==> config.mk <==
export PLATFORM = ihp-sg13g2
export DESIGN_NAME = spi_mem_writer
export DESIGN_NICKNAME = d
export VERILOG_FILES = /design/src/rtl/spi_mem_writer.sv
export SDC_FILE = /design/constraint.sdc
export NUM_CORES = 1
export LEC_CHECK = 0
export BUFFER_PORTS_ARGS = -buffer_cell sg13g2_buf_2
export CORE_AREA = 35 35 154 157
export CTS_CLUSTER_DIAMETER = 50
export DETAILED_ROUTE_END_ITERATION = 10
export DIE_AREA = 0 0 189 192
export GPL_TIMING_DRIVEN = 0
export PLACE_DENSITY_LB_ADDON = 0.15
export SKIP_LAST_GASP = 1
export SYNTH_ARGS = -nofsm -noshare
export SYNTH_HDL_FRONTEND = slang
export SYNTH_SLANG_ARGS = --single-unit
==> constraint.sdc <==
create_clock -name clk -period 1 [get_ports clk]
set_input_delay 0.2 -clock clk [delete_from_list [all_inputs] [get_ports clk]]
set_output_delay 0.2 -clock clk [all_outputs]
set_load 0.02 [all_outputs]
==> src/rtl/spi_mem_writer.sv <==
// spi_mem_writer: SPI mode-0 WRITE (0x02) initiator for the external serial SRAM, clk/2 bit rate.
//   Optional macro SPI_WREN_EN: precede every frame with an 8-bit WREN (0x06) frame and a one-bit-period deselect.
//   Ports:
//     clk, rst_n                     clock, synchronous active-low reset
//     target_address[23:0]           byte address of the first byte written
//     write_value[31:0]              store data, sent little-endian (byte 0 = [7:0] first)
//     write_size[1:0]                0=byte, 1=halfword, 2/3=word
//     start_write                    request, sampled only while idle
//     write_done                     one-cycle pulse once the frame is complete and cs is released
//     busy                           high from the cycle after accept through the write_done cycle
//     sclk, mosi, cs                 SPI pins (sclk idle low, MSB first, cs active low)
module spi_mem_writer #(
  parameter logic [7:0] CMD_WRITE = 8'h02
`ifdef SPI_WREN_EN
  , parameter logic [7:0] CMD_WREN = 8'h06
`endif
) (
  input  logic        clk,
  input  logic        rst_n,
  input  logic [23:0] target_address,
  input  logic [31:0] write_value,
  input  logic [1:0]  write_size,
  input  logic        start_write,
  output logic        write_done,
  output logic        busy,
  output logic        sclk,
  output logic        mosi,
  output logic        cs
);
`ifdef SPI_WREN_EN
  typedef enum logic [2:0] {IDLE, SHIFT, DONE, WREN, GAP} state_t;
  localparam int SW = 72;
`else
  typedef enum logic [1:0] {IDLE, SHIFT, DONE} state_t;
  localparam int SW = 64;
`endif
  state_t state_q, state_d;
  logic [SW-1:0] sr_q, sr_d;
  logic [6:0] cnt_q, cnt_d;
  logic phase_q, phase_d;
  logic cs_q, cs_d, sclk_q, sclk_d, mosi_q, mosi_d, done_q, done_d, busy_q, busy_d;
  logic [63:0] frame;
  logic [6:0] n_bits;
  logic shifting;
`ifdef SPI_WREN_EN
  logic [6:0] n_q, n_d;
`endif
  // Data bytes are laid out little-endian; bytes beyond the access size are simply never shifted out.
  assign frame  = {CMD_WRITE, target_address, write_value[7:0], write_value[15:8], write_value[23:16], write_value[31:24]};
  assign n_bits = write_size == 2'd0 ? 7'd40 : write_size == 2'd1 ? 7'd48 : 7'd64;
  always_ff @(posedge clk) begin
    if (!rst_n) begin
      state_q <= IDLE;
      sr_q    <= '0;
      cnt_q   <= '0;
      phase_q <= 1'b0;
      cs_q    <= 1'b1;
      sclk_q  <= 1'b0;
      mosi_q  <= 1'b0;
      done_q  <= 1'b0;
      busy_q  <= 1'b0;
`ifdef SPI_WREN_EN
      n_q     <= '0;
`endif
    end else begin
      state_q <= state_d;
      sr_q    <= sr_d;
      cnt_q   <= cnt_d;
      phase_q <= phase_d;
      cs_q    <= cs_d;
      sclk_q  <= sclk_d;
      mosi_q  <= mosi_d;
      done_q  <= done_d;
      busy_q  <= busy_d;
`ifdef SPI_WREN_EN
      n_q     <= n_d;
`endif
    end
  end
  always_comb begin
    state_d = state_q;
    sr_d    = sr_q;
    cnt_d   = cnt_q;
    phase_d = phase_q;
`ifdef SPI_WREN_EN
    n_d     = n_q;
`endif
    case (state_q)
      IDLE: if (start_write) begin
`ifdef SPI_WREN_EN
        state_d = WREN;
        sr_d    = {CMD_WREN, frame};
        cnt_d   = 7'd8;
        n_d     = n_bits;
`else
        state_d = SHIFT;
        sr_d    = frame;
        cnt_d   = n_bits;
`endif
        phase_d = 1'b0;
      end
      SHIFT: begin
        phase_d = !phase_q;
        if (phase_q) begin
          sr_d  = sr_q << 1;
          cnt_d = cnt_q - 7'd1;
          if (cnt_q == 7'd1) state_d = DONE;
        end
      end
      DONE: state_d = IDLE;
`ifdef SPI_WREN_EN
      // After the last WREN bit the register already holds the write frame MSB at the top.
      WREN: begin
        phase_d = !phase_q;
        if (phase_q) begin
          sr_d  = sr_q << 1;
          cnt_d = cnt_q - 7'd1;
          if (cnt_q == 7'd1) begin
            state_d = GAP;
            cnt_d   = n_q;
          end
        end
      end
      // Two cycles with cs high: one full bit period of deselect.
      GAP: begin
        phase_d = !phase_q;
        if (phase_q) state_d = SHIFT;
      end
`endif
      default: state_d = IDLE;
    endcase
  end
  // Pins are registered from next state so sclk and cs come straight off flops and cannot glitch.
`ifdef SPI_WREN_EN
  assign shifting = state_d == SHIFT || state_d == WREN;
`else
  assign shifting = state_d == SHIFT;
`endif
  always_comb begin
    cs_d   = !shifting;
    sclk_d = shifting & phase_d;
    mosi_d = shifting & sr_d[SW-1];
    done_d = state_d == DONE;
    busy_d = state_d != IDLE;
  end
  assign cs         = cs_q;
  assign sclk       = sclk_q;
  assign mosi       = mosi_q;
  assign write_done = done_q;
  assign busy       = busy_q;
endmodule
==> Implementation_results.wiki, run 1 <==
{| class="wikitable"
! Metric !! Value
|-
| Outcome || finished, violations left
|-
| Failing checks || max-fanout violations, negative setup slack
|-
| Area of the multi-input gates || 2340 µm²
|-
| Tap cell count || 0
|-
| Via count of the first global-routing pass || 3,395
|-
| Slowest-stage cell, CP || dfrbpq_2
|-
| Hpwl dp || 11,100 µm
|-
| Yosys reg bits || 78
|-
| Initial cell density of the core || 47.0%
|-
| Worst skew pair latency || 0.34 ns
|-
| Clock-pin slew on the worst setup and hold paths || 0.03 ns
|-
| RSZ-0062 raised after global routing || yes
|-
| Global routing usage on Metal3 || 8.13%
|-
| Critical Path Sink Type || flip-flop
|-
| Horizontal die dimension || 189 µm
|-
| Largest area contributor in the netlist || dfrbpq_1
|-
| Final std cell area, no fill || 9550 µm²
|-
| Netlist area before placement || 6530 µm²
|-
| Hold path depth || 3
|-
| Share of layout cells above drive strength 1 || 26.4%
|-
| Top post-synthesis cells by count || dfrbpq_1 (78), a22oi_1 (66), a21oi_1 (63)
|-
| Relative slew margins || 91.1%
|-
| Top cells by area in the synthesized netlist || dfrbpq_1 (59%), a22oi_1 (11%), a21oi_1 (8.8%)
|-
| Count of filler cells inserted in the layout || 645
|-
| Final number of hold-violating endpoints || 0
|-
| CTS sink count || 78
|-
| LEAKAGE || 0.357 µW
|-
| Peak fanout along the critical path || 8
|-
| Post-DRT Antenna Nets || 0
|-
| Smallest setup slack after layout || -0.101 ns
|-
| Worst Setup Path Type || reg2reg
|-
| Kind of cell adding the most delay to the critical path || buffers and inverters
|-
| Metal2 Use GR || 14.7%
|-
| Post-Route WL || 15,200 µm
|-
| Most Crowded Layer GR || Metal2
|-
| All-layer global routing usage || 5.56%
|-
| Worst Path Arrival || 1.31 ns
|-
| Number of ports placed on the die boundary || 66
|-
| CTS root buffer || buf_4
|-
| Metal4 wire length || 651 µm
|-
| Number of distinct library cells after synthesis || 25
|-
| Number of buffers inserted during clock tree synthesis || 17
|-
| Worst slew pin tran || 0.224 ns
|-
| Total power density per cell area || 771 nW/µm²
|-
| Max-slew violation count || 0
|-
| Worst Reg-to-Reg Cells || 8
|-
| Largest net degree at the start of global routing || 17
|-
| Peak Freq || 908 MHz
|-
| Starting DRC count in detailed routing || 218
|-
| Post-layout minimum cycle time || 1.10 ns
|-
| Proportion of synthesized chip area in sequential cells || 58.5%
|-
| Max Cap Violations || 0
|-
| Area after DPL || 7890 µm²
|-
| Count of standard-cell rows || 31
|-
| Portion of synthesized cell area occupied by the leading cell type || 58.5%
|-
| Number of setup violations in the final report || 62
|-
| Wire length on Metal2 || 8370 µm
|-
| Clock tree buffer depth || 2
|-
| Maximum level of the CTS H-tree || 4
|-
| Via count || 3,277
|-
| Number of vias per cell || 5.74
|-
| Die Outline Area || 36,300 µm²
|-
| Startpoint Class || flip-flop
|-
| Worst IR drop on VDD || 19,300 µV
|-
| Slack of the worst reg-to-reg path || -0.10 ns
|-
| DRC violation count after routing || 0
|-
| Most frequent cell after synthesis || dfrbpq_1
|-
| Required time at the endpoint of the critical path || 1.21 ns
|-
| Number of max-fanout violations in the final report || 1
|-
| Number of buffer cells added on primary ports || 65
|-
| Placeable core region || 13,900 µm²
|-
| Maximum cell stage delay along the critical path || 0.19 ns
|-
| Area added between synthesis and finish || 46.2%
|-
| Layout Skew || 0.00703 ns
|-
| Die Height || 192 µm
|-
| Fin crit share || 110%
|-
| Average footprint of a synthesized cell || 18.0 µm²
|-
| Clock tree from TritonCTS || built
|-
| Hold-fix buffers, CTS || 0
|-
| Ordered list of cells on the worst path || buf_8, mux2_1, nand2_2, buf_8, buf_16, buf_16, o21ai_1, a21oi_2
|-
| Commonest register cell after synthesis || dfrbpq_1
|-
| Number of buffers and inverters on the critical path || 4
|-
| Initial antenna violation count || 0
|-
| Drt first pass iters || 4
|-
| Number of antenna cells inserted || 0
|-
| Synthesized netlist cell count || 363
|-
| Class of the tightest hold or removal check || in2reg
|-
| Congestion Overflow GR || 0
|-
| Metal4 track utilization from global routing || 0.169%
|-
| Weighted congestion reported at the end of routability-driven placement || 0.506
|-
| Amount of wire on Metal3 after detailed routing || 6150 µm
|-
| Wire length of the first global-routing pass || 22,900 µm
|-
| Depth of the critical timing path with buffers and inverters included || 8
|-
| Area taken by flip-flops and latches || 3820 µm²
|-
| Final core occ || 68.7%
|-
| Number of synthesis warnings || 1
|-
| # nets final || 632
|-
| Detailed-route wire length per cell || 26.6 µm
|-
| Design Power || 7360 µW
|}
-- area by class of cell --
cell class,count,area share [%]
flip-flops and latches,78,40.0
clock buffers,17,4.10
inverters,7,0.475
multi-input cells,247,24.5
repair buffers,115,17.6
plain buffers,27,7.14
clock inverters,2,0.114
tie cells,78,5.93
-- tightest hold or removal path, delay by kind of cell --
family                 cells  cell delay, ns
buffers and inverters      1            0.08
AO/OA/AOI/OAI              2            0.07
-- registers in the layout, indices dropped and copies added (netlist names) --
register	cells
phase_q	1
cs	1
busy	1
state_q	2
mosi	1
sclk	1
sr_q	64
cnt_q	7
-- power breakdown --
group | total, µW | switching [µW] | internal [µW]
Combinational | 867 | 376 | 492
Sequential | 4480 | 63.3 | 4420
Clock | 2020 | 805 | 1210
-- repair_timing --
action                                  CTS  global route
endpoints found under the setup margin   75            73
hold endpoints to repair                  0             0
setup buffers                            15             6
pin swaps                                46            48
resized for setup                       105            21
-- through the flow --
step	hold slack, ns	instances	setup slack, ns	setup TNS (ns)
after floorplan	0.266	440	0.0107	0
after global placement	0.277	505	-0.0972	-5.20
after detailed placement	0.285	534	-0.759	-44.43
after CTS	0.0443	565	-0.0878	-3.39
after global routing	0.0346	571	-0.164	-6.40
final	0.0569	571	-0.101	-2.29
-- logic make-up (layout without fill, tap and decap cells) --
kind of cell,count (synthesis),count (layout),synth area share (%)
mux,3,3,0.834
buf+inv,37,168,6.53
other cells,1,78,0.111
compound gates,138,138,21.0
flops,78,78,58.5
simple gates,106,106,13.0
-- routing by layer --
| metal | part of all wire, % | up-vias |
|---|---|---|
| Metal1 | - | 1711 |
| Metal2 | 55 | 1468 |
| Metal3 | 41 | 98 |
| Metal4 | 4.3 | 0 |
| Metal5 | 0 | - |
-- path summary, 6_finish.rpt --
check        startpoint        to
min reg2reg    sr_q[57]  sr_q[57]
max          state_q[0]  cnt_q[2]
min               rst_n  sr_q[57]
max reg2reg  state_q[0]  cnt_q[2]
-- layout by cell type (no fill, tap or decap), types with 3 or more instances in the layout --
master     n
nand2b_1   3
buf_2     70
buf_8     36
nor2_1    18
dfrbpq_1  76
buf_16    23
buf_1     28
a22oi_1   66
nand2_1   52
a21oi_1   59
nand2_2    7
a21oi_2    4
inv_1      7
nor3_1     4
and2_1     4
mux2_1     3
tiehi     78
o21ai_1    9
or2_1      3
(Power assumes the default switching activity.)
==> inputs of run 2 (changes only) <==
--- a/config.mk
+++ b/config.mk
@@ -11,6 +11,7 @@
 export DETAILED_ROUTE_END_ITERATION = 10
 export DIE_AREA = 0 0 189 192
 export GPL_TIMING_DRIVEN = 0
+export MAX_ROUTING_LAYER = Metal4
 export PLACE_DENSITY_LB_ADDON = 0.15
 export SKIP_LAST_GASP = 1
 export SYNTH_ARGS = -nofsm -noshare
==> run 2 against run 1 <==
Against the previous run: clock power about the same; setup slack improved by 0.0048 ns; combinational power increased by 0.7%; sequential cell count unchanged; core utilization increased by 0.052 points; clock skew decreased by 0.0014 ns; via count about the same; sequential power about the same; highest routed layer unchanged; critical endpoint unchanged; clock-buffer cell count unchanged; fmax increased by 0.43%; sequential share of layout area about the same; the flow still finishes with violations (max-fanout violations, negative setup slack); largest cell class unchanged.
==> Implementation_results.wiki, run 2 (synthesis results as in run 1) <==
{| class="wikitable"
! Metric !! Value
|-
| Initial cell density of the core || 47.0%
|-
| Share of layout cells above drive strength 1 || 26.4%
|-
| Initial antenna violation count || 0
|-
| Final number of hold-violating endpoints || 0
|-
| RSZ-0062 raised after global routing || yes
|-
| Required time at the endpoint of the critical path || 1.21 ns
|-
| Count of standard-cell rows || 31
|-
| Die Outline Area || 36,300 µm²
|-
| Final std cell area, no fill || 9560 µm²
|-
| Congestion Overflow GR || 0
|-
| Filler-free cell count of the finished design || 571
|-
| Clock tree from TritonCTS || built
|-
| Number of buffer cells added on primary ports || 65
|-
| Largest register by flop count || sr_q
|-
| Clock-pin slew on the worst setup and hold paths || 0.03 ns
|-
| Clock tree buffer depth || 2
|-
| All-layer global routing usage || 7.69%
|-
| Post-Route WL || 15,200 µm
|-
| Post-layout minimum cycle time || 1.10 ns
|-
| Post-DRT Antenna Nets || 0
|-
| Number of buffers inserted during clock tree synthesis || 17
|-
| Peak fanout along the critical path || 8
|-
| Worst Path Arrival || 1.31 ns
|-
| Critical Path Sink Type || flip-flop
|-
| Top library cells by usage in the layout, fill and taps aside || tiehi (78), dfrbpq_1 (76), buf_2 (71)
|-
| Number of setup violations in the final report || 64
|-
| Number of vias per cell || 5.74
|-
| Wire length of the first global-routing pass || 23,000 µm
|-
| Seq pwr share || 60.8%
|-
| Max reg flops || 64
|-
| Starting DRC count in detailed routing || 223
|-
| Layout Skew || 0.00564 ns
|-
| Outcome || finished, violations left
|-
| Switching Fraction || 16.9%
|-
| Leading cell type in the layout, fill and taps excluded || tiehi
|-
| Via count of the first global-routing pass || 3,415
|-
| Combinational fraction of design power || 11.9%
|-
| Number of antenna cells inserted || 0
|-
| Startpoint Class || flip-flop
|-
| Smallest setup slack after layout || -0.0967 ns
|-
| Die Height || 192 µm
|-
| Relative slew margins || 91.5%
|-
| Number of ports placed on the die boundary || 66
|-
| Worst setup timing slack at the placement stage || -0.759 ns
|-
| Weighted congestion reported at the end of routability-driven placement || 0.621
|-
| Largest net degree at the start of global routing || 17
|-
| Failing checks || max-fanout violations, negative setup slack
|-
| CTS sink count || 78
|-
| NetSw || 1240 µW
|-
| Peak Freq || 912 MHz
|-
| Area added between synthesis and finish || 46.3%
|-
| Via count || 3,276
|-
| Detailed-route wire length per cell || 26.5 µm
|-
| Worst Setup Path Type || reg2reg
|-
| Area after DPL || 7890 µm²
|-
| Cells after DPL || 534
|-
| Class of the tightest hold or removal check || in2reg
|-
| Hpwl dp || 11,100 µm
|-
| Worst slew pin tran || 0.214 ns
|-
| Int Power || 6130 µW
|-
| Maximum level of the CTS H-tree || 4
|-
| Max Cap Violations || 0
|-
| Design Power || 7370 µW
|-
| Total power density per cell area || 771 nW/µm²
|-
| Placeable core region || 13,900 µm²
|-
| Relative contribution of the clock network to total power || 27.3%
|-
| Max-slew violation count || 0
|-
| DRC violation count after routing || 0
|-
| Fin crit share || 110%
|-
| Post-Route Hold Slack || 0.0569 ns
|-
| Tap cell count || 0
|-
| CTS root buffer || buf_4
|-
| Horizontal die dimension || 189 µm
|-
| Worst skew pair latency || 0.34 ns
|-
| Largest registers || sr_q: 64 flops, cnt_q: 7 flops, state_q: 2 flops
|-
| Drt first pass iters || 4
|-
| LEAKAGE || 0.357 µW
|-
| Area of the multi-input gates || 2340 µm²
|-
| # nets final || 632
|-
| Number of max-fanout violations in the final report || 1
|-
| Worst IR drop on VDD || 18,600 µV
|-
| Count of filler cells inserted in the layout || 647
|-
| Area taken by flip-flops and latches || 3820 µm²
|-
| Hold-fix buffers, CTS || 0
|}
run 2: worst paths after layout:
| kind | from | endpoint | slack (ns) | depth (start not counted) |
|---|---|---|---|---|
| setup reg to reg | state_q[0] | cnt_q[2] | -0.1 | 8 |
| hold reg to reg | sr_q[38] | sr_q[38] | 0.30 | 2 |
| setup / recovery | state_q[0] | cnt_q[2] | -0.1 | 8 |
| hold / removal | rst_n | sr_q[57] | 0.06 | 3 |
run 2: power by group through the flow:
| stage | clock [µW] | combinational, µW | sequential, µW |
|---|---|---|---|
| 3_3_place_gp | 0 | 502 | 4510 |
| 3_5_place_dp | 0 | 544 | 4520 |
| 6_report | 2010 | 873 | 4480 |
| 2_1_floorplan | 0 | 335 | 4500 |
| 5_1_grt | 2180 | 940 | 4490 |
| 4_1_cts | 2060 | 783 | 4480 |
run 2: area by class of cell:
class,instances,area share (%)
sequential,78,40.0
buffer,27,6.99
timing repair buffer,115,17.9
clock inverter,2,0.114
inverter,7,0.475
multi-input combinational,247,24.5
tie,78,5.92
clock buffer,17,4.10
run 2: critical path, cell delays in order (launching register included):
cell and delay, ns:
dfrbpq_2 0.19, buf_8 0.08, mux2_1 0.14, nand2_2 0.06, buf_8 0.11, buf_16 0.08, buf_16 0.07, o21ai_1 0.16
a21oi_2 0.08
run 2: what timing repair did:
action                     CTS  global route
setup endpoints to repair   75            73
hold endpoints to repair     0             0
pin swaps                   46            40
setup buffers               15             6
gates resized for setup    105            21
run 2: stage by stage:
| stage | TNS [ns] | util [%] |
|---|---|---|
| after floorplan | 0 | - |
| after global placement | -5.20 | 55.3 |
| after detailed placement | -44.43 | 56.8 |
| after CTS | -3.39 | 66.8 |
| after global routing | -6.53 | 68.8 |
| final | -2.43 | 68.8 |
run 2: metal layers:
layer   share of wire [%]  wire length (µm)  global-route usage (%)
Metal3                 41              6190                    8.13
Metal5                  0                 0                       -
Metal2                 56              8500                    14.7
Metal4                3.1               467                   0.169
